This run uses the ASAP7 PDK with modified .lib files. The gates' delay, capacitance and power values were changed, so the results differ from those of the original ASAP7. The other PDK files (.lef, .gds, wire RC) are unchanged.

[config.mk]
export PLATFORM = asap7
export DESIGN_NAME = mano_datapath
export DESIGN_NICKNAME = d
export VERILOG_FILES = /design/src/rtl/mano_datapath.sv
export SDC_FILE = /design/constraint.sdc
export NUM_CORES = 1
export LEC_CHECK = 0
export BC_NLDM_LIB_FILES = /design/modified/asap7sc7p5t_AO_RVT_FF_nldm_211120.lib /design/modified/asap7sc7p5t_INVBUF_RVT_FF_nldm_220122.lib /design/modified/asap7sc7p5t_OA_RVT_FF_nldm_211120.lib /design/modified/asap7sc7p5t_SIMPLE_RVT_FF_nldm_211120.lib /design/modified/asap7sc7p5t_SEQ_RVT_FF_nldm_220123.lib
export BUFFER_PORTS_ARGS = -buffer_cell BUFx2_ASAP7_75t_R
export CAP_MARGIN = 30
export CORE_UTILIZATION = 51
export CORNER = BC
export CTS_CLUSTER_SIZE = 12
export DETAILED_ROUTE_END_ITERATION = 6
export PLACE_DENSITY = 0.77
export RECOVER_POWER = 25
export SLEW_MARGIN = 20
export SYNTH_ARGS = -nofsm -noshare
export SYNTH_HDL_FRONTEND = slang
export SYNTH_SLANG_ARGS = --single-unit
export TNS_END_PERCENT = 1
[constraint.sdc]
# times in ps, capacitances in fF
create_clock -name CLK -period 260 [get_ports CLK]
set_input_delay 0 -clock CLK [delete_from_list [all_inputs] [get_ports CLK]]
set_output_delay 0 -clock CLK [all_outputs]
set_load 5 [all_outputs]
[src/rtl/mano_datapath.sv]
// Register-transfer datapath of the 8-bit basic computer.
// Executes control-unit strobes on AR, PC, DR, AC, IR, E and the one-hot
// sequence counter, and drives the common bus and the external memory port.
module mano_datapath #(
  parameter int unsigned WORD_W   = 8,
  parameter int unsigned ADDR_W   = 4,
  parameter int unsigned PC_RESET = 0
) (
  input  logic              CLK,
  input  logic              RST,
  input  logic              LDAR,
  input  logic              CLRAR,
  input  logic              INCAR,
  input  logic              LDPC,
  input  logic              CLRPC,
  input  logic              INCPC,
  input  logic              LDDR,
  input  logic              CLRDR,
  input  logic              INCDR,
  input  logic              LDIR,
  input  logic              CLRIR,
  input  logic              INCIR,
  input  logic              LDAC,
  input  logic              CLRAC,
  input  logic              INCAC,
  input  logic              AND,
  input  logic              ADD,
  input  logic              LDA,
  input  logic              COM,
  input  logic              CLRSEQ,
  input  logic              INCSEQ,
  input  logic              READ,
  input  logic              WRITE,
  input  logic [7:0]        I,
  input  logic [WORD_W-1:0] MEM_RDATA,
  output logic [ADDR_W-1:0] MEM_ADDR,
  output logic [WORD_W-1:0] MEM_WDATA,
  output logic              MEM_RE,
  output logic              MEM_WE,
  output logic [7:0]        T,
  output logic [7:0]        D,
  output logic [WORD_W-1:0] IR_Q,
  output logic [WORD_W-1:0] AC_Q,
  output logic              E,
  output logic              BUS_CONFLICT
);

  logic [ADDR_W-1:0] ar_q;
  logic [ADDR_W-1:0] pc_q;
  logic [WORD_W-1:0] dr_q;
  logic [WORD_W-1:0] ac_q;
  logic [WORD_W-1:0] ir_q;
  logic              e_q;
  logic [7:0]        t_q;
  logic [WORD_W-1:0] bus;
  logic [WORD_W:0]   sum;

  // Common bus: highest set select bit wins; I[6] and I[0] source zero
  always_comb begin
    bus = '0;
    if (I[7])      bus = MEM_RDATA;
    else if (I[6]) bus = '0;
    else if (I[5]) bus = ir_q;
    else if (I[4]) bus = ac_q;
    else if (I[3]) bus = dr_q;
    else if (I[2]) bus = WORD_W'(pc_q);
    else if (I[1]) bus = WORD_W'(ar_q);
  end

  // More than one select bit set: clearing the lowest set bit leaves something
  assign BUS_CONFLICT = |(I & (I - 8'd1));

  assign sum = {1'b0, ac_q} + {1'b0, dr_q};

  // AR: clear > load > increment
  always_ff @(posedge CLK or posedge RST) begin
    if (RST)        ar_q <= '0;
    else if (CLRAR) ar_q <= '0;
    else if (LDAR)  ar_q <= bus[ADDR_W-1:0];
    else if (INCAR) ar_q <= ar_q + 1'b1;
  end

  // PC: clear > load > increment
  always_ff @(posedge CLK or posedge RST) begin
    if (RST)        pc_q <= ADDR_W'(PC_RESET);
    else if (CLRPC) pc_q <= '0;
    else if (LDPC)  pc_q <= bus[ADDR_W-1:0];
    else if (INCPC) pc_q <= pc_q + 1'b1;
  end

  // DR: clear > load > increment
  always_ff @(posedge CLK or posedge RST) begin
    if (RST)        dr_q <= '0;
    else if (CLRDR) dr_q <= '0;
    else if (LDDR)  dr_q <= bus;
    else if (INCDR) dr_q <= dr_q + 1'b1;
  end

  // IR: clear > load > increment
  always_ff @(posedge CLK or posedge RST) begin
    if (RST)        ir_q <= '0;
    else if (CLRIR) ir_q <= '0;
    else if (LDIR)  ir_q <= bus;
    else if (INCIR) ir_q <= ir_q + 1'b1;
  end

  // AC and E: only the highest-priority op acts; E moves only on ADD
  always_ff @(posedge CLK or posedge RST) begin
    if (RST) begin
      ac_q <= '0;
      e_q  <= 1'b0;
    end else if (CLRAC) begin
      ac_q <= '0;
    end else if (LDAC) begin
      ac_q <= bus;
    end else if (AND) begin
      ac_q <= ac_q & dr_q;
    end else if (ADD) begin
      ac_q <= sum[WORD_W-1:0];
      e_q  <= sum[WORD_W];
    end else if (LDA) begin
      ac_q <= dr_q;
    end else if (COM) begin
      ac_q <= ~ac_q;
    end else if (INCAC) begin
      ac_q <= ac_q + 1'b1;
    end
  end

  // Sequence counter: one-hot rotate, clear wins over advance
  always_ff @(posedge CLK or posedge RST) begin
    if (RST)         t_q <= 8'h01;
    else if (CLRSEQ) t_q <= 8'h01;
    else if (INCSEQ) t_q <= {t_q[6:0], t_q[7]};
  end

  // Opcode decode of IR[6:4]
  always_comb begin
    D = '0;
    D[ir_q[6:4]] = 1'b1;
  end

  assign MEM_ADDR  = ar_q;
  assign MEM_WDATA = bus;
  assign MEM_RE    = READ;
  assign MEM_WE    = WRITE;
  assign T         = t_q;
  assign IR_Q      = ir_q;
  assign AC_Q      = ac_q;
  assign E         = e_q;

endmodule

[asap7_excerpts/config.mk]
# Excerpt of asap7/config.mk
# A value set with ?= is a default, which the design's own settings replace.
export DONT_USE_CELLS          = *x1p*_ASAP7* *xp*_ASAP7*
export DONT_USE_CELLS          += SDF* ICG*
export IO_PLACER_H             ?= M4
export IO_PLACER_V             ?= M5
export PLACE_DENSITY ?= 0.60
export MIN_ROUTING_LAYER       ?= M2
export MIN_CLK_ROUTING_LAYER   ?= M4
export MAX_ROUTING_LAYER       ?= M7
[asap7_excerpts/tech.lef]
# Excerpt of asap7/lef/asap7_tech_1x_201209.lef
LAYER M2
  TYPE ROUTING ;
  DIRECTION HORIZONTAL ;
  WIDTH 0.018 ;
  PITCH 0.045 0.036 ;
END M2
LAYER M3
  TYPE ROUTING ;
  DIRECTION VERTICAL ;
  PITCH 0.036 ;
  WIDTH 0.018 ;
END M3
LAYER M4
  TYPE ROUTING ;
  DIRECTION HORIZONTAL ;
  PITCH 0.048 ;
  WIDTH 0.024 ;
END M4
LAYER M5
  TYPE ROUTING ;
  DIRECTION VERTICAL ;
  PITCH 0.048 ;
  WIDTH 0.024 ;
END M5
LAYER M6
  TYPE ROUTING ;
  DIRECTION HORIZONTAL ;
  PITCH 0.064 ;
  WIDTH 0.032 ;
END M6
LAYER M7
  TYPE ROUTING ;
  DIRECTION VERTICAL ;
  PITCH 0.064 ;
  WIDTH 0.032 ;
  TYPE ROUTING ;
  DIRECTION VERTICAL ;
END M7
# Excerpt of asap7/lef/asap7sc7p5t_28_R_1x_220121a.lef
SITE asap7sc7p5t
  CLASS CORE ;
  SIZE 0.054 BY 0.270 ;
END asap7sc7p5t
[asap7_excerpts/setRC.tcl]
# Excerpt of asap7/setRC.tcl
# Resistance in kohm and capacitance in fF, per um of wire. Final timing uses extracted values instead.
set_layer_rc -layer M2 -resistance 4.62311E-02 -capacitance 1.84542E-01
set_layer_rc -layer M3 -resistance 3.63251E-02 -capacitance 1.53955E-01
set_layer_rc -layer M4 -resistance 2.03083E-02 -capacitance 1.89434E-01
set_layer_rc -layer M5 -resistance 1.93005E-02 -capacitance 1.71593E-01
set_layer_rc -layer M6 -resistance 1.18619E-02 -capacitance 1.76146E-01
set_layer_rc -layer M7 -resistance 1.25311E-02 -capacitance 1.47030E-01
set_wire_rc -signal -resistance 3.23151E-02 -capacitance 1.73323E-01
set_wire_rc -clock -resistance 5.13971E-02 -capacitance 1.44549E-01
[asap7_excerpts/modified/cells.lib]
/* modified .lib: these are not the original PDK's values */
/* Excerpt of the modified library that the flow read. It holds, for a selection of cell families,
   the type with the most instances after synthesis (run 1). Some cells of the worst setup path
   after synthesis (run 1) are included. Delay tables are given for some arcs of that path, cut to
   the rows and columns near its slews and loads. Where several tables fit an arc's edges, the
   slowest sets its delay; tables that set no delay on this path are left out. Further tables are
   examples, with their first few index points only. Units and nominal conditions, the same in each
   file, are given once. Everything else is left out. */
/* /design/modified/asap7sc7p5t_AO_RVT_FF_nldm_211120.lib (modified) */
library (asap7sc7p5t_AO_RVT_FF_nldm_211120) {
  delay_model : table_lookup;
  capacitive_load_unit (1,ff);
  leakage_power_unit : "1pW";
  time_unit : "1ps";
  voltage_unit : "1V";
  input_threshold_pct_fall : 50;
  input_threshold_pct_rise : 50;
  nom_voltage : 0.77;
  output_threshold_pct_fall : 50;
  output_threshold_pct_rise : 50;
  slew_lower_threshold_pct_fall : 10;
  slew_lower_threshold_pct_rise : 10;
  slew_upper_threshold_pct_fall : 90;
  slew_upper_threshold_pct_rise : 90;
  lu_table_template (delay_template_7x7_x1) {
    variable_1 : input_net_transition;
    variable_2 : total_output_net_capacitance;
  }
  cell (AO21x1_ASAP7_75t_R) {
    area : 0.08748;
    leakage_power () {
      value : 75.4539;
    }
    pin (Y) {
      direction : output;
      function : "(A1 * A2) + (B)";
      max_capacitance : 46.08;
    }
    pin (A1) {
      direction : input;
      capacitance : 0.527007;
    }
    pin (A2) {
      direction : input;
      capacitance : 0.539047;
    }
    pin (B) {
      direction : input;
      capacitance : 0.539294;
    }
  }
  cell (AO32x1_ASAP7_75t_R) {
    area : 0.11664;
    pin (Y) {
      direction : output;
      function : "(A1 * A2 * A3) + (B1 * B2)";
      max_capacitance : 46.08;
      timing () {
        related_pin : "A3";
        timing_sense : positive_unate;
        timing_type : combinational;
        when : "(A1 * A2 * B1 * !B2)";
        cell_fall (delay_template_7x7_x1) {
          index_1 ("10, 20");
          index_2 ("0.72, 1.44");
          values ( \
            "35.1683, 38.9562", \
            "38.855, 42.644" \
          );
        }
      }
    }
    pin (A1) {
      direction : input;
      capacitance : 0.472543;
    }
    pin (A2) {
      direction : input;
      capacitance : 0.399276;
    }
    pin (A3) {
      direction : input;
      capacitance : 0.439831;
    }
    pin (B1) {
      direction : input;
      capacitance : 0.413023;
    }
    pin (B2) {
      direction : input;
      capacitance : 0.376626;
    }
  }
}
/* /design/modified/asap7sc7p5t_INVBUF_RVT_FF_nldm_220122.lib (modified) */
library (asap7sc7p5t_INVBUF_RVT_FF_nldm_211120) {
  lu_table_template (delay_template_7x7_x1) {
    variable_1 : input_net_transition;
    variable_2 : total_output_net_capacitance;
  }
  cell (BUFx2_ASAP7_75t_R) {
    area : 0.0729;
    leakage_power () {
      value : 90.4577;
    }
    pin (Y) {
      direction : output;
      function : "A";
      max_capacitance : 92.16;
      timing () {
        related_pin : "A";
        timing_sense : positive_unate;
        timing_type : combinational;
        cell_fall (delay_template_7x7_x1) {
          index_1 ("5, 10, 20, 40");
          index_2 ("1.44, 2.88");
          values ( \
            "19.5568, 22.784", \
            "21.9482, 25.1778", \
            "26.5116, 29.7539", \
            "33.4531, 36.8844" \
          );
        }
      }
    }
    pin (A) {
      direction : input;
      capacitance : 0.565501;
    }
  }
  cell (INVx1_ASAP7_75t_R) {
    area : 0.04374;
    leakage_power () {
      value : 37.1825;
    }
    pin (Y) {
      direction : output;
      function : "!A";
      max_capacitance : 46.08;
      timing () {
        related_pin : "A";
        timing_sense : negative_unate;
        timing_type : combinational;
        cell_fall (delay_template_7x7_x1) {
          index_1 ("5, 10, 20, 40");
          index_2 ("5.76, 11.52");
          values ( \
            "20.007, 36.2402", \
            "21.929, 38.132", \
            "25.924, 42.0112", \
            "33.2449, 49.9064" \
          );
        }
      }
    }
    pin (A) {
      direction : input;
      capacitance : 0.786273;
    }
  }
}
/* /design/modified/asap7sc7p5t_OA_RVT_FF_nldm_211120.lib (modified) */
library (asap7sc7p5t_OA_RVT_FF_nldm_211120) {
  lu_table_template (delay_template_7x7_x1) {
    variable_1 : input_net_transition;
    variable_2 : total_output_net_capacitance;
  }
  cell (OA211x2_ASAP7_75t_R) {
    area : 0.11664;
    pin (Y) {
      direction : output;
      function : "(A1 * B * C) + (A2 * B * C)";
      max_capacitance : 92.16;
      timing () {
        related_pin : "B";
        timing_sense : positive_unate;
        timing_type : combinational;
        when : "(A1 * A2 * C)";
        cell_fall (delay_template_7x7_x1) {
          index_1 ("5, 10");
          index_2 ("1.44, 2.88, 5.76");
          values ( \
            "38.6121, 42.9592, 49.8646", \
            "41.0033, 45.3455, 52.2667" \
          );
        }
      }
    }
    pin (A1) {
      direction : input;
      capacitance : 0.476226;
    }
    pin (A2) {
      direction : input;
      capacitance : 0.501969;
    }
    pin (B) {
      direction : input;
      capacitance : 0.384575;
    }
    pin (C) {
      direction : input;
      capacitance : 0.39359;
    }
  }
  cell (OA21x2_ASAP7_75t_R) {
    area : 0.10206;
    leakage_power () {
      value : 116.025;
    }
    pin (Y) {
      direction : output;
      function : "(A1 * B) + (A2 * B)";
      max_capacitance : 92.16;
    }
    pin (A1) {
      direction : input;
      capacitance : 0.544154;
    }
    pin (A2) {
      direction : input;
      capacitance : 0.570671;
    }
    pin (B) {
      direction : input;
      capacitance : 0.559962;
    }
  }
}
/* /design/modified/asap7sc7p5t_SIMPLE_RVT_FF_nldm_211120.lib (modified) */
library (asap7sc7p5t_SIMPLE_RVT_FF_nldm_250407) {
  lu_table_template (delay_template_7x7) {
    variable_1 : input_net_transition;
    variable_2 : total_output_net_capacitance;
  }
  power_lut_template (power_template_7x7) {
    variable_1 : input_transition_time;
    variable_2 : total_output_net_capacitance;
  }
  cell (AND2x2_ASAP7_75t_R) {
    area : 0.08748;
    cell_leakage_power : 92.3034;
    leakage_power () {
      value : 92.3034;
    }
    pin (Y) {
      direction : output;
      function : "(A * B)";
      max_capacitance : 92.16;
      timing () {
        related_pin : "A";
        timing_sense : positive_unate;
        timing_type : combinational;
        cell_rise (delay_template_7x7) {
          index_1 ("5, 10, 20");
          index_2 ("1.44, 2.88");
          values ( \
            "14.953, 17.5134", \
            "15.9511, 18.509", \
            "17.7323, 20.3038" \
          );
        }
      }
    }
    pin (A) {
      direction : input;
      capacitance : 0.548561;
    }
    pin (B) {
      direction : input;
      capacitance : 0.559701;
    }
  }
  cell (FAx1_ASAP7_75t_R) {
    area : 0.20412;
    pin (CON) {
      direction : output;
      function : "(!A * !B) + (!A * !CI) + (!B * !CI)";
      max_capacitance : 46.08;
      timing () {
        related_pin : "A";
        timing_sense : negative_unate;
        timing_type : combinational;
        when : "(B * !CI)";
        cell_rise (delay_template_7x7) {
          index_1 ("20, 40, 80, 160");
          index_2 ("1.44, 2.88");
          values ( \
            "27.5212, 37.0688", \
            "33.0115, 43.1438", \
            "40.9942, 52.8997", \
            "52.6495, 67.1751" \
          );
        }
      }
    }
    pin (SN) {
      direction : output;
      function : "(A * B * !CI) + (A * !B * CI) + (!A * B * CI) + (!A * !B * !CI)";
      max_capacitance : 46.08;
    }
    pin (A) {
      direction : input;
      capacitance : 1.73679;
    }
    pin (B) {
      direction : input;
      capacitance : 1.90568;
    }
    pin (CI) {
      direction : input;
      capacitance : 1.4036;
    }
  }
  cell (MAJx2_ASAP7_75t_R) {
    area : 0.13122;
    cell_leakage_power : 119.145;
    leakage_power () {
      value : 119.145;
    }
    pin (Y) {
      direction : output;
      function : "(A * B) + (A * C) + (B * C)";
      max_capacitance : 92.16;
    }
    pin (A) {
      direction : input;
      capacitance : 0.561076;
    }
    pin (B) {
      direction : input;
      capacitance : 1.06309;
    }
    pin (C) {
      direction : input;
      capacitance : 0.915501;
    }
  }
  cell (NAND2x1_ASAP7_75t_R) {
    area : 0.08748;
    cell_leakage_power : 82.5158;
    leakage_power () {
      value : 82.5158;
    }
    pin (Y) {
      direction : output;
      function : "(!A) + (!B)";
      max_capacitance : 46.08;
      timing () {
        related_pin : "A";
        timing_sense : negative_unate;
        timing_type : combinational;
        cell_rise (delay_template_7x7) {
          index_1 ("5, 10");
          index_2 ("0.72, 1.44");
          values ( \
            "7.98759, 10.0499", \
            "9.6758, 11.7504" \
          );
        }
      }
      internal_power () {
        related_pin : "B";
        rise_power (power_template_7x7) {
          index_1 ("5, 10");
          index_2 ("0.72, 1.44, 2.88");
          values ( \
            "0.271942, 0.29732, 0.320541", \
            "0.248027, 0.270045, 0.295656" \
          );
        }
      }
    }
    pin (A) {
      direction : input;
      capacitance : 1.20846;
    }
    pin (B) {
      direction : input;
      capacitance : 1.21022;
    }
  }
  cell (NOR2x1_ASAP7_75t_R) {
    area : 0.08748;
    cell_leakage_power : 80.7363;
    leakage_power () {
      value : 80.7363;
    }
    pin (Y) {
      direction : output;
      function : "(!A * !B)";
      max_capacitance : 46.08;
      timing () {
        related_pin : "A";
        timing_sense : negative_unate;
        timing_type : combinational;
        cell_rise (delay_template_7x7) {
          index_1 ("5, 10, 20");
          index_2 ("0.72, 1.44, 2.88");
          values ( \
            "7.68816, 9.82867, 14.0152", \
            "9.06912, 11.278, 15.4855", \
            "10.8482, 13.4818, 18.157" \
          );
        }
      }
    }
    pin (A) {
      direction : input;
      capacitance : 1.37269;
    }
    pin (B) {
      direction : input;
      capacitance : 1.39128;
    }
  }
  cell (OR3x1_ASAP7_75t_R) {
    area : 0.08748;
    cell_leakage_power : 128.14;
    leakage_power () {
      value : 128.14;
    }
    pin (Y) {
      direction : output;
      function : "(A) + (B) + (C)";
      max_capacitance : 46.08;
      timing () {
        related_pin : "C";
        timing_sense : positive_unate;
        timing_type : combinational;
        cell_fall (delay_template_7x7) {
          index_1 ("5, 10");
          index_2 ("0.72, 1.44, 2.88");
          values ( \
            "27.0549, 30.5718, 36.4071", \
            "28.2665, 31.7821, 37.6158" \
          );
        }
      }
    }
    pin (A) {
      direction : input;
      capacitance : 0.562178;
    }
    pin (B) {
      direction : input;
      capacitance : 0.527341;
    }
    pin (C) {
      direction : input;
      capacitance : 0.55579;
    }
  }
  cell (TIEHIx1_ASAP7_75t_R) {
    area : 0.04374;
    cell_leakage_power : 1.68645;
    leakage_power () {
      value : 1.68645;
    }
    pin (H) {
      direction : output;
      function : "1";
    }
  }
  cell (XNOR2x2_ASAP7_75t_R) {
    area : 0.16038;
    cell_leakage_power : 225.373;
    leakage_power () {
      value : 225.373;
    }
    pin (Y) {
      direction : output;
      function : "(A * B) + (!A * !B)";
      max_capacitance : 92.16;
      timing () {
        related_pin : "B";
        timing_sense : negative_unate;
        timing_type : combinational;
        when : "!A";
        cell_fall (delay_template_7x7) {
          index_1 ("20, 40, 80, 160");
          index_2 ("1.44, 2.88");
          values ( \
            "29.0539, 31.7744", \
            "31.829, 34.5244", \
            "35.7135, 38.3886", \
            "40.7723, 43.4719" \
          );
        }
      }
      internal_power () {
        related_pin : "B";
        rise_power (power_template_7x7) {
          index_1 ("5, 10");
          index_2 ("1.44, 2.88");
          values ( \
            "1.94752, 1.97825", \
            "1.92891, 1.95781" \
          );
        }
      }
    }
    pin (A) {
      direction : input;
      capacitance : 1.37444;
    }
    pin (B) {
      direction : input;
      capacitance : 1.28821;
    }
  }
}
/* /design/modified/asap7sc7p5t_SEQ_RVT_FF_nldm_220123.lib (modified) */
library (asap7sc7p5t_SEQ_RVT_FF_nldm_220123) {
  lu_table_template (delay_template_7x7) {
    variable_1 : input_net_transition;
    variable_2 : total_output_net_capacitance;
  }
  power_lut_template (passive_power_template_7x1) {
    variable_1 : input_transition_time;
  }
  cell (DFFASRHQNx1_ASAP7_75t_R) {
    area : 0.37908;
    leakage_power () {
      value : 339.394;
    }
    pin (QN) {
      direction : output;
      function : "IQN";
      max_capacitance : 46.08;
      timing () {
        related_pin : "CLK";
        timing_sense : non_unate;
        timing_type : rising_edge;
        cell_rise (delay_template_7x7) {
          index_1 ("5, 10");
          index_2 ("0.72, 1.44");
          values ( \
            "36.205, 39.6663", \
            "37.6898, 41.161" \
          );
        }
      }
    }
    pin (CLK) {
      direction : input;
      capacitance : 0.49812;
      internal_power () {
        when : "(!D * !RESETN * !SETN * !QN)";
        rise_power (passive_power_template_7x1) {
          index_1 ("5, 10");
          values ( \
            "0.571995, 0.563719" \
          );
        }
      }
    }
    pin (D) {
      direction : input;
      capacitance : 0.617195;
    }
    pin (RESETN) {
      direction : input;
      capacitance : 0.79488;
    }
    pin (SETN) {
      direction : input;
      capacitance : 1.15282;
    }
    ff (IQN,IQNN) {
      clear : "!SETN";
      clocked_on : "CLK";
      next_state : "!D";
      preset : "!RESETN";
    }
  }
}
Results with the modified .lib:
-- After elaboration in Yosys (flattened, before gate mapping)
Cells that the tools add are included.
- flip-flop bits (word level): 41
- output and inout port bits: 48
- logic and storage cells: 61
- bits of input ports: 41
- add/subtract/negate cells: 7
- magnitude comparators: 2
- multiplexer cells: 30
- reduce and logical (&&, ||, !) cells: 9
- bitwise operators: 6
- operator list (operator ; number):
    two-way mux 8 bit ; 20
    two-way mux 4 bit ; 8
    adder 8 x 1 -> 8 bit (second input constant) ; 3
    bitwise AND 8 bit ; 2
    nonzero test 3 bit ; 4
    adder 8 x 8 -> 9 bit ; 1
    adder 4 x 1 -> 4 bit (second input constant) ; 2
    inverter 8 bit ; 1
    OR reduction 8 bit ; 1
    subtractor 8 x 1 -> 8 bit (second input constant) ; 1
    nonzero test 7 bit ; 1
    < comparator 3 x 4 -> 1 bit (second input constant) ; 1
    AND reduction 4 bit ; 1
    demux 1 bit (select 3 bit) ; 1
    greater-or-equal comparator 3 x 1 -> 1 bit (second input constant) ; 1
    inverter 1 bit ; 3
    nonzero test 2 bit ; 1
    logical AND 1 bit ; 1
    two-way mux 1 bit ; 1

-- Longest topological paths before layout
Gate-level depths: netlist (run 1).
- depth in word-level cells: 9
- depth in mapped cells: 9

-- Least setup slack after synthesis (run 1)
OpenSTA, ideal clock, no wires.
- path type: register to register
- from: register ac_q[1], in the netlist AC_Q[1]
- to: register ac_q[2], in the netlist AC_Q[2]
- path slack: -64.0 ps
- required time: 254.6 ps
- data arrival time: 318.5 ps
- cell stages (with the launch flop): 10
- library setup time: 5.4 ps
- path through: DFFASRHQNx1 -> BUFx6f -> INVx1 -> FAx1 -> XNOR2x2 -> OR3x1 -> OA211x2 -> AO221x1 -> AO32x1 -> BUFx2
- cells in the longest elaborated chain, start to end: 8
- RTL lines (item ; RTL line ; RTL):
    from (decl) ; 51 ; logic [WORD_W-1:0] ac_q;
    from (signal assigned) ; 115 ; ac_q <= bus;
    from (signal assigned) ; 117 ; ac_q <= ac_q & dr_q;
    from (signal assigned) ; 119 ; ac_q <= sum[WORD_W-1:0];
    adder 8 x 1 -> 8 bit ; 126 ; ac_q <= ac_q + 1'b1;
    two-way mux 8 bit ; 125 ; end else if (INCAC) begin
    two-way mux 8 bit ; 123 ; end else if (COM) begin
    two-way mux 8 bit ; 121 ; end else if (LDA) begin
    two-way mux 8 bit * ; 118 ; end else if (ADD) begin
    two-way mux 8 bit * ; 116 ; end else if (AND) begin
    two-way mux 8 bit * ; 114 ; end else if (LDAC) begin
    two-way mux 8 bit * ; 112 ; end else if (CLRAC) begin
Every way passes the cells marked *; elsewhere a longest branch is shown, timed or not. The select of a mux whose other input is x is not followed.
A chain may end at the register's enable or synchronous reset.

-- Worst setup path in the final report (run 1)
- from: register ac_q[1], in the netlist AC_Q[1]
- to: register ac_q[3], in the netlist AC_Q[3]
Same word-level chain as after synthesis.

-- The excerpt's cells in the synthesized netlist (run 1)
- cells by type (cell ; number ; area (um^2)):
    INVx1 ; 52 ; 2.274
    NAND2x1 ; 44 ; 3.849
    DFFASRHQNx1 ; 41 ; 15.542
    AND2x2 ; 31 ; 2.712
    OA21x2 ; 30 ; 3.062
    BUFx2 ; 30 ; 2.187
    NOR2x1 ; 22 ; 1.925
    OA211x2 ; 21 ; 2.449
    OR3x1 ; 21 ; 1.837
    XNOR2x2 ; 20 ; 3.208
    AO21x1 ; 20 ; 1.750
    AO32x1 ; 14 ; 1.633
    MAJx2 ; 8 ; 1.050
    FAx1 ; 1 ; 0.204
    TIEHIx1 ; 1 ; 0.044
    types not in the excerpt (25) ; 109 ; 12.480
    total ; 465 ; 56.206

-- Cell delays on the worst setup path before layout (run 1)
OpenSTA, ideal clock, no wires.
- path type: register to register
- clock arrival at the launching flip-flop: 0.0 ps
- arc by arc (cell ; pins ; transitions ; slew at the input (ps) ; fanout ; output load (fF) ; arc delay (ps)):
    DFFASRHQNx1 ; CLK to QN ; rise to rise ; 0.0 ; 1 ; 1.31 ; 37.5
    BUFx6f ; A to Y ; rise to rise ; 17.2 ; 9 ; 5.61 ; 23.6
    INVx1 ; A to Y ; rise to fall ; 13.5 ; 5 ; 8.12 ; 29.9
    FAx1 ; A to CON ; fall to rise ; 50.4 ; 2 ; 2.20 ; 40.7
    XNOR2x2 ; B to Y ; rise to fall ; 58.1 ; 2 ; 1.12 ; 33.0
    OR3x1 ; C to Y ; fall to fall ; 9.1 ; 1 ; 0.38 ; 26.4
    OA211x2 ; B to Y ; fall to fall ; 9.5 ; 1 ; 0.42 ; 37.7
    AO221x1 ; A2 to Y ; fall to fall ; 13.1 ; 1 ; 0.44 ; 33.2
    AO32x1 ; A3 to Y ; fall to fall ; 11.5 ; 1 ; 0.57 ; 34.9
    BUFx2 ; A to Y ; fall to fall ; 13.4 ; 1 ; 0.61 ; 21.6
- data arrival time: 318.5 ps
- required time: 254.6 ps
- path slack: -64.0 ps

Results with the modified .lib:
==> impl_metrics.toml, run 1 <==
[timing]
maxSlewHeadroom = 0.380
finClkSkew_ps = 6.11
min_period_ps = 295
final-hold-violation-count = 0
setup-violations-final = 17
fin_hold_ws_ps = 0.102
finalCritPeriodShare = 1.13
worstMarginPinSlew_ps = 198
max_clock_freq_mhz = 3390
setup_slack_ps = -34.9
drv_slew = 0
rsz0062_at_grt = "true"

[worst_setup_path]
crit_type = "reg -> reg"
worstSetupStartpointType = "register"
reg2regPathDepth = 5
crit_buf_inv = 0
end_kind = "register"
r2r_end = "AC_Q[3]$_DFFE_PP0P_"
r2r-start = "AC_Q[1]$_DFFE_PP0P_"
crit_family = "compound AO/OA/AOI/OAI gates"
crit_top_cell = "OA211x2"
crit_arrival_ps = 356
worst_path_largest_cell_delay_ps = 70
path_max_fanout = 7
crit_chain = "OA211x2 > OR3x1 > OA211x2 > OR5x1 > AO32x1"
r2r_slack_ps = -35
worstPathRequired_ps = 321
critPathSlowestCell = "DFFASRHQNx1"

[run_status]
violations = "setup timing"
status = "finished with violations"

[global_route]
grt_pass1_wl_um = 2220
grt_pass1_vias = 4665
grt_overflow = 0
gr-usage-all-layers = 0.111
grt_max_degree = 42

[clocking]
cts-buffers-inserted = 5
cts-htree-levels = 2
cts_tree = "built"
clk_latency_ps = 62
clk_pin_slew_ps = 42
cts.sinks = 41
root_buffer = "BUFx2"
cts.path.max_buffers = 2

[logic_synthesis]
yosys.area.top_type = "DFFASRHQNx1"
netlist.area_leader.share = 0.277
synthXorXnorAreaFrac = 0.0687
async_flop_share = 1.00
synth.distinct_cells = 40
synthTopCellsByArea = "DFFASRHQNx1 28%, NAND2x1 6.8%, XNOR2x2 5.7%"
netlist_instances = 465
syn-cell-area_sq_um = 56.2
synth_compound_area_frac = 0.247
avgSynthCellArea_sq_um = 0.121
dominantRegCellSynth = "DFFASRHQNx1"
yosysSeqAreaShare = 0.277
yosys_warnings = 1
synth-seq-cells = 41
synth_comb_area_leader = "simple AND/OR/NAND/NOR gates"
synthAdderAreaFrac = 0.0223
synthSimpleGateAreaFrac = 0.271
synth_commonest_cells = "52 x INVx1, 44 x NAND2x1, 41 x DFFASRHQNx1"
yosysMostFrequentCell = "INVx1"

[cells_and_area]
diodes = 0
fin_util = 0.660
area_growth_pct = 25.6
nNetsFinal = 676
fin_area_sq_um = 70.6
layout-drive-gt1-share = 0.513
fillers = 587

[die]
coreArea_sq_um = 107
die-area_sq_um = 156
rows = 38
start_util = 0.526
die_y_um = 12.5
die-width_um = 12.5
io_pins = 89

[drt]
routedWlPerCell_um = 1.97
dr_total_vias = 5024
routed_wirelength_um = 1400
vias_per_cell = 7.07
drc = 0
drt_iter0_markers = 147
dr.pass1.iters = 4
ant_nets = 0

[worst_hold_path]
whs_endpoint = "MEM_WE"
min_path_cells = 0
hp-class = "in -> out"
min-delay-start = "WRITE"

[power_and_ir_drop]
vdd_drop_max_uv = 4780
power_mw = 0.838
p_leak_nw = 51.3
p_per_area_nw_per_um2 = 11900

[job]
drv_cap = 0

[placement]
placed_area_sq_um = 65.8
place_hpwl_um = 1080
gp_congestion = 0.591
io_buffers = 84
metal layers:
metal	GRT usage	up-vias	wire, um
M1	-	1878	-
M2	0.233	2701	471
M3	0.246	381	715
M4	0.0314	62	158
M5	0.0241	2	55
M6	0	0	0
M7	0	-	0
repair_timing:
action                                  in CTS  in global routing
hold endpoints to repair                    80                  0
pin swaps                                   13                  6
endpoints found under the setup margin      18                 19
hold buffers                                40                  0
setup buffers                                5                  3
gates resized for setup                     12                 13
power breakdown:
group	leakage [nW]	switching (mW)	internal, mW	total [mW]
Clock	0.375	0.0865	0.0522	0.139
Combinational	43.1	0.155	0.223	0.378
Sequential	7.77	0.0200	0.301	0.321
Total	51.3	0.261	0.576	0.838
how the worst max path moves through the flow:
| stage | startpoint | end | slack (ps) | cells after the start |
|---|---|---|---|---|
| final | AC_Q[1]$_DFFE_PP0P_ | AC_Q[3]$_DFFE_PP0P_ | -35 | 5 |
| after detailed placement | AC_Q[1]$_DFFE_PP0P_ | AC_Q[3]$_DFFE_PP0P_ | -37 | 5 |
| after floorplan | AC_Q[0]$_DFFE_PP0P_ | AC_Q[2]$_DFFE_PP0P_ | -36 | 9 |
| after global routing | AC_Q[0]$_DFFE_PP0P_ | AC_Q[6]$_DFFE_PP0P_ | -42 | 7 |
| after global placement | AC_Q[1]$_DFFE_PP0P_ | AC_Q[3]$_DFFE_PP0P_ | -29 | 5 |
| after CTS | AC_Q[2]$_DFFE_PP0P_ | MEM_WDATA[2] | -34 | 6 |
through the flow:
stage	cells	setup TNS, ps	setup slack [ps]
floorplan	505	-213	-35.8
global placement	655	-168	-29.5
global route	711	-488	-41.6
detailed placement	655	-213	-37.0
CTS	708	-439	-34.3
finish	711	-371	-34.9
area by class of cell:
type / count / area [sq um] / share of cell area
clock buffers: 5 / 0.365 / 0.00517
clock inverters: 3 / 0.204 / 0.00289
well taps: 76 / 2.22 / 0.0314
tie cells: 41 / 1.79 / 0.0254
multi-input cells: 322 / 34.3 / 0.486
inverters: 55 / 2.61 / 0.0370
repair buffers: 168 / 13.5 / 0.192
flip-flops and latches: 41 / 15.5 / 0.220
registers in the layout, summed over array words and instances (netlist names):
signal and flops:
T 8, dr_q 8, AC_Q 8, IR_Q 8, MEM_ADDR 4, pc_q 4, E 1
layout by cell type (no fill, tap or decap), types with 5 or more instances in the layout:
| cell | instances |
|---|---|
| AOI21x1 | 6 |
| AO32x1 | 12 |
| OA21x2 | 30 |
| AO22x1 | 5 |
| NAND2x1 | 44 |
| OAI21x1 | 5 |
| OR2x2 | 16 |
| DFFASRHQNx1 | 41 |
| NOR2x1 | 21 |
| OA211x2 | 21 |
| AND2x2 | 31 |
| TIEHIx1 | 41 |
| BUFx3 | 38 |
| BUFx6f | 8 |
| XNOR2x2 | 20 |
| OR3x1 | 21 |
| BUFx2 | 124 |
| INVx1 | 46 |
| AO21x1 | 20 |
| AO221x1 | 9 |
| OR4x1 | 7 |
| INVx2 | 7 |
| OR5x1 | 5 |
| MAJx2 | 8 |
| AND3x1 | 18 |
logic make-up (layout without fill, tap and decap cells):
| logic type | Yosys count | after routing |
|---|---|---|
| AND/OR/NAND/NOR | 169 | 169 |
| XOR/XNOR | 24 | 24 |
| other | 1 | 41 |
| adder cells (fa/ha/maj) | 9 | 9 |
| buffers and inverters | 101 | 231 |
| AO/OA/AOI/OAI | 120 | 120 |
| flip-flops | 41 | 41 |
(Power assumes the default switching activity.)
==> run 2, diff against run 1 <==
--- a/config.mk
+++ b/config.mk
@@ -14,6 +14,7 @@
 export DETAILED_ROUTE_END_ITERATION = 6
 export PLACE_DENSITY = 0.77
 export RECOVER_POWER = 25
+export REMOVE_ABC_BUFFERS = 1
 export SLEW_MARGIN = 20
 export SYNTH_ARGS = -nofsm -noshare
 export SYNTH_HDL_FRONTEND = slang
==> constraint.sdc (replaced) <==
# times in ps, capacitances in fF
create_clock -name CLK -period 260 [get_ports CLK]
set_input_delay 39 -clock CLK [delete_from_list [all_inputs] [get_ports CLK]]
set_output_delay 39 -clock CLK [all_outputs]
set_load 5 [all_outputs]
Results with the modified .lib:
==> run 2 against run 1 <==
The flow still finishes with violations (setup timing). Core utilization grew 1.7 points. Cell count increased by 0.98%. Sequential share of layout area fell by 0.55 points. Register-to-register slack worse by 9 ps. Die area unchanged. Sequential power about the same. Flip-flop and latch count unchanged. Wire length increased by 3.7%.
==> impl_metrics.toml, run 2 (synthesis results as in run 1) <==
[run_status]
status = "finished with violations"
violations = "setup timing"

[die]
io_pins = 89
die-area_sq_um = 156
start_util = 0.526
coreArea_sq_um = 107
die-width_um = 12.5
rows = 38
die_y_um = 12.5

[worst_hold_path]
hp-class = "in -> reg"
min_path_cells = 3
whs_endpoint = "pc_q[2]$_DFFE_PP0P_"
min-delay-start = "LDPC"

[drt]
ant_nets = 0
dr.pass1.iters = 4
vias_per_cell = 7.01
drt_iter0_markers = 109
drc = 0
dr_total_vias = 5033
routed_wirelength_um = 1450
routedWlPerCell_um = 2.02

[cells_and_area]
mostFrequentLayoutCell = "BUFx2"
layout-drive-gt1-share = 0.525
fin_area_sq_um = 72.4
stdcell_count = 718
diodes = 0
area_growth_pct = 28.8
final_cell_mix = "84 x BUFx2, 76 x BUFx3, 44 x NAND2x1"
nNetsFinal = 683

[worst_setup_path]
path_max_fanout = 3
crit_top_cell = "OA211x2"
r2r-start = "AC_Q[1]$_DFFE_PP0P_"
critPathSlowestCell = "DFFASRHQNx1"
worstPathRequired_ps = 309
crit_type = "reg -> reg"
r2r_end = "AC_Q[6]$_DFFE_PP0P_"
crit_arrival_ps = 353
worstSetupStartpointType = "register"
end_kind = "register"
reg2regPathDepth = 8
r2r_slack_ps = -44
crit_chain = "BUFx3 > BUFx6f > OR5x1 > OA21x2 > XNOR2x1 > OA211x2 > OA211x2 > AOI211x1"
worst_path_largest_cell_delay_ps = 55

[placement]
io_buffers = 84
place_ws_ps = -26.8
placedCellCount = 683
placed_area_sq_um = 68.4
gp_congestion = 0.576
place_hpwl_um = 1120

[clocking]
cts.path.max_buffers = 2
root_buffer = "BUFx2"
cts-htree-levels = 2
cts-buffers-inserted = 5
clk_pin_slew_ps = 49
cts.sinks = 41
cts_tree = "built"
clk_latency_ps = 64

[job]
drv_cap = 0

[timing]
setup_tns_ps = -546
finalCritPeriodShare = 1.17
setup_slack_ps = -44.1
maxSlewHeadroom = 0.533
worstMarginPinSlew_ps = 149
rsz0062_at_grt = "true"
min_period_ps = 304
fin_hold_ws_ps = 3.62
drv_slew = 0
finClkSkew_ps = 7.50
max_clock_freq_mhz = 3290
setup-violations-final = 20
final-hold-violation-count = 0

[power_and_ir_drop]
p_leak_nw = 54.4
p_per_area_nw_per_um2 = 12100
vdd_drop_max_uv = 4240

[global_route]
grt_overflow = 0
grt_pass1_wl_um = 2240
gr-usage-all-layers = 0.113
grt_pass1_vias = 4670
grt_max_degree = 31
[run 2: cell types whose count changed in the layout (fill, tap and decap cells not counted), sizes merged]
| cell | delta |
|---|---|
| BUF | +7 |
[run 2: through the flow]
step	total power [mW]	util
6_report	0.875	0.677
5_1_grt	0.895	0.677
4_1_cts	0.863	0.669
3_5_place_dp	0.693	0.639
3_3_place_gp	0.690	0.639
2_1_floorplan	0.545	-
[run 2: worst max path at each step]
stage	startpoint	endpoint	slack, ps
after floorplan	AC_Q[1]$_DFFE_PP0P_	AC_Q[4]$_DFFE_PP0P_	-55
after global placement	AC_Q[0]$_DFFE_PP0P_	AC_Q[4]$_DFFE_PP0P_	-21
after detailed placement	AC_Q[0]$_DFFE_PP0P_	AC_Q[4]$_DFFE_PP0P_	-27
after CTS	pc_q[0]$_DFFE_PP0P_	MEM_WDATA[0]	-43
after global routing	AC_Q[1]$_DFFE_PP0P_	AC_Q[6]$_DFFE_PP0P_	-49
final	AC_Q[1]$_DFFE_PP0P_	AC_Q[6]$_DFFE_PP0P_	-44
[run 2: timing repair]
item,CTS,global route
endpoints found under the hold margin,15,0
setup buffers,17,5
gates cloned,0,0
hold buffers,5,0
pin swaps,17,8
resized for setup,28,14
endpoints found under the setup margin,22,29
[run 2: where the power goes]
| group | switching (mW) | leakage, nW | internal (mW) |
|---|---|---|---|
| logic | 0.162 | 46.2 | 0.247 |
| registers | 0.0176 | 7.77 | 0.301 |
| clock network | 0.0910 | 0.431 | 0.0555 |
| total | 0.270 | 54.4 | 0.604 |
[run 2: layout make-up]
class / count / area [sq um]
Fill cell: 578 / 34.6
Clock inverter: 3 / 0.248
Multi-Input combinational cell: 322 / 34.4
Timing Repair Buffer: 175 / 15.2
Sequential cell: 41 / 15.5
Tie cell: 41 / 1.79
Tap cell: 76 / 2.22
Clock buffer: 5 / 0.365
Inverter: 55 / 2.61
[run 2: worst max-delay path, delay by kind of cell (launching register included)]
kind | cells | cell delay, ps
and+or+nand+nor | 1 | 43
xor gates and xnor gates | 1 | 17
DFF | 1 | 55
buffers and inverters | 2 | 49
AOI/OAI and AO/OA | 4 | 125
[run 2: routing by layer]
layer,track usage,routed length [um],vias to the layer above
M7,0,0,-
M6,0,0,0
M5,0.0260,51,0
M4,0.0291,169,66
M3,0.245,756,407
M2,0.246,477,2668
M1,-,-,1892
==> run 3, diff against run 2 <==
--- a/config.mk
+++ b/config.mk
@@ -13,7 +13,7 @@
 export CTS_CLUSTER_SIZE = 12
 export DETAILED_ROUTE_END_ITERATION = 6
 export PLACE_DENSITY = 0.77
-export RECOVER_POWER = 25
+export RECOVER_POWER = 100
 export REMOVE_ABC_BUFFERS = 1
 export SLEW_MARGIN = 20
 export SYNTH_ARGS = -nofsm -noshare
Results with the modified .lib:
==> run 3 against run 2 <==
The flow still finishes with violations (setup timing). Core utilization shrank 0.30 points. Via count grew 1.1%. Combinational power shrank 1%. Worst hold slack gained 0.43 ps. Maximum frequency is essentially flat. Flip-flop and latch count is the same. Wire length grew 0.55%. Count of clock-buffer cells in the layout is the same. Critical endpoint unchanged. Highest routed layer unchanged.
==> impl_metrics.toml, run 3 (synthesis results as in run 1) <==
[worst_setup_path]
worstSetupStartpointType = "register"
crit_type = "reg -> reg"
worstPathRequired_ps = 309
r2r-start = "AC_Q[1]$_DFFE_PP0P_"
crit_top_cell = "OA211x2"
crit_arrival_ps = 353
reg2regPathDepth = 8
crit_chain = "BUFx3 > BUFx6f > OR5x1 > OA21x2 > XNOR2x1 > OA211x2 > OA211x2 > AOI211x1"
path_max_fanout = 3
r2r_slack_ps = -44
worst_path_largest_cell_delay_ps = 55
critPathSlowestCell = "DFFASRHQNx1"
end_kind = "register"
r2r_end = "AC_Q[6]$_DFFE_PP0P_"

[power_and_ir_drop]
p_sw_frac = 0.311
p_per_area_nw_per_um2 = 12100
p_leak_nw = 53.8
vdd_drop_max_uv = 4220
comb_power_share = 0.465
power_switching_mw = 0.270
clkPwrFrac = 0.169
intPower_mw = 0.600
power_mw = 0.871
pwr-share-seq = 0.366

[worst_hold_path]
min_path_cells = 3
hp-class = "in -> reg"
whs_endpoint = "pc_q[2]$_DFFE_PP0P_"
min-delay-start = "CLRPC"

[clocking]
cts.path.max_buffers = 2
cts_tree = "built"
cts-htree-levels = 2
clk_pin_slew_ps = 48
cts.sinks = 41
cts-buffers-inserted = 5
clk_latency_ps = 64
root_buffer = "BUFx2"

[die]
die_y_um = 12.5
start_util = 0.526
die-width_um = 12.5
rows = 38
io_pins = 89
coreArea_sq_um = 107
die-area_sq_um = 156

[run_status]
violations = "setup timing"
status = "finished with violations"

[cells_and_area]
layout-drive-gt1-share = 0.519
fillers = 587
nNetsFinal = 683
area_growth_pct = 28.2
multi_input_area_sq_um = 34.3
fin_util = 0.674
final_cell_mix = "94 x BUFx2, 67 x BUFx3, 45 x INVx1"
ff_latch_area_sq_um = 15.5
mostFrequentLayoutCell = "BUFx2"
stdcell_count = 718
diodes = 0

[timing]
max_clock_freq_mhz = 3290
min_period_ps = 304
maxSlewHeadroom = 0.533
setup_slack_ps = -43.9
setup-violations-final = 22
final-hold-violation-count = 0
worstMarginPinSlew_ps = 149
finClkSkew_ps = 7.36
rsz0062_at_grt = "true"
finalCritPeriodShare = 1.17
drv_slew = 0

[placement]
gp_congestion = 0.576
placedCellCount = 683
place_hpwl_um = 1120
io_buffers = 84

[drt]
ant_nets = 0
dr.pass1.iters = 4
wl_m2_um = 481
routed_wirelength_um = 1460
m4_length_um = 172
drt_iter0_markers = 139
dr_total_vias = 5086
vias_per_cell = 7.08
wl_m3_um = 756
routedWlPerCell_um = 2.03
drc = 0

[global_route]
grt_pass1_vias = 4670
grt_pass1_wl_um = 2240
gr-usage-all-layers = 0.113
grt_max_degree = 31
grt_overflow = 0

[job]
drv_cap = 0
==> run 3: changes by cell type in the layout (fill, tap and decap cells not counted) <==
cell / change
AND2x4: -1
BUFx2: +10
INVx1: +4
INVx2: -4
BUFx6f: -1
AND2x2: +1
BUFx3: -9
==> run 3: power by group through the flow <==
stage | registers [mW] | clock network (mW) | logic (mW)
after CTS | 0.319 | 0.147 | 0.397
final | 0.318 | 0.147 | 0.405
after global placement | 0.330 | 0 | 0.360
after detailed placement | 0.330 | 0 | 0.363
after floorplan | 0.334 | 0 | 0.211
after global routing | 0.320 | 0.155 | 0.416
==> run 3: cell type report <==
cell class              count  share of cell area
repair buffers            175               0.209
multi-input cells         322               0.476
inverters                  55              0.0354
well taps                  76              0.0308
clock buffers               5             0.00506
flip-flops and latches     41               0.216
tie cells                  41              0.0249
clock inverters             3             0.00344
==> run 3: worst max-delay path by stage <==
stage,slack [ps],from,depth (start not counted),end
3_5_place_dp,-27,AC_Q[0]$_DFFE_PP0P_,8,AC_Q[4]$_DFFE_PP0P_
6_report,-44,AC_Q[1]$_DFFE_PP0P_,8,AC_Q[6]$_DFFE_PP0P_
4_1_cts,-43,pc_q[0]$_DFFE_PP0P_,6,MEM_WDATA[0]
2_1_floorplan,-55,AC_Q[1]$_DFFE_PP0P_,8,AC_Q[4]$_DFFE_PP0P_
3_3_place_gp,-21,AC_Q[0]$_DFFE_PP0P_,8,AC_Q[4]$_DFFE_PP0P_
5_1_grt,-49,AC_Q[1]$_DFFE_PP0P_,8,AC_Q[6]$_DFFE_PP0P_
==> run 3: metal layers <==
metal  global-route usage  vias to the layer above  share of wire
M1                      -                     1892              -
M5                 0.0260                        0          0.034
M4                 0.0291                       65           0.12
M6                      0                        0              0
M7                      0                        -              0
M2                  0.246                     2734           0.33
M3                  0.245                      395           0.52
==> run 3: repair_timing <==
| item | 4_1_cts | 5_1_grt |
|---|---|---|
| hold endpoints to repair | 15 | 0 |
| pin swaps | 17 | 8 |
| resized for setup | 28 | 14 |
| setup buffers | 17 | 5 |
| endpoints found under the setup margin | 22 | 29 |
| hold buffers | 5 | 0 |
==> run 3: metrics by stage <==
stage          cell area [sq um]  hold WS, ps  setup TNS (ps)  setup WS (ps)
2_1_floorplan               54.0         35.3            -259          -55.0
4_1_cts                     71.6         3.56            -528          -43.2
6_report                    72.1         4.04            -568          -43.9
3_5_place_dp                68.4         42.8            -156          -26.8
5_1_grt                     72.1        0.776            -729          -49.5
3_3_place_gp                68.4         41.8            -126          -20.8
==> run 3: worst max-delay path: cells and delay by family, from the launching register on <==
kind / cells / cell delay (ps)
xor+xnor: 1 / 17
simple gates: 1 / 43
buf+inv: 2 / 49
flops: 1 / 55
compound gates: 4 / 125
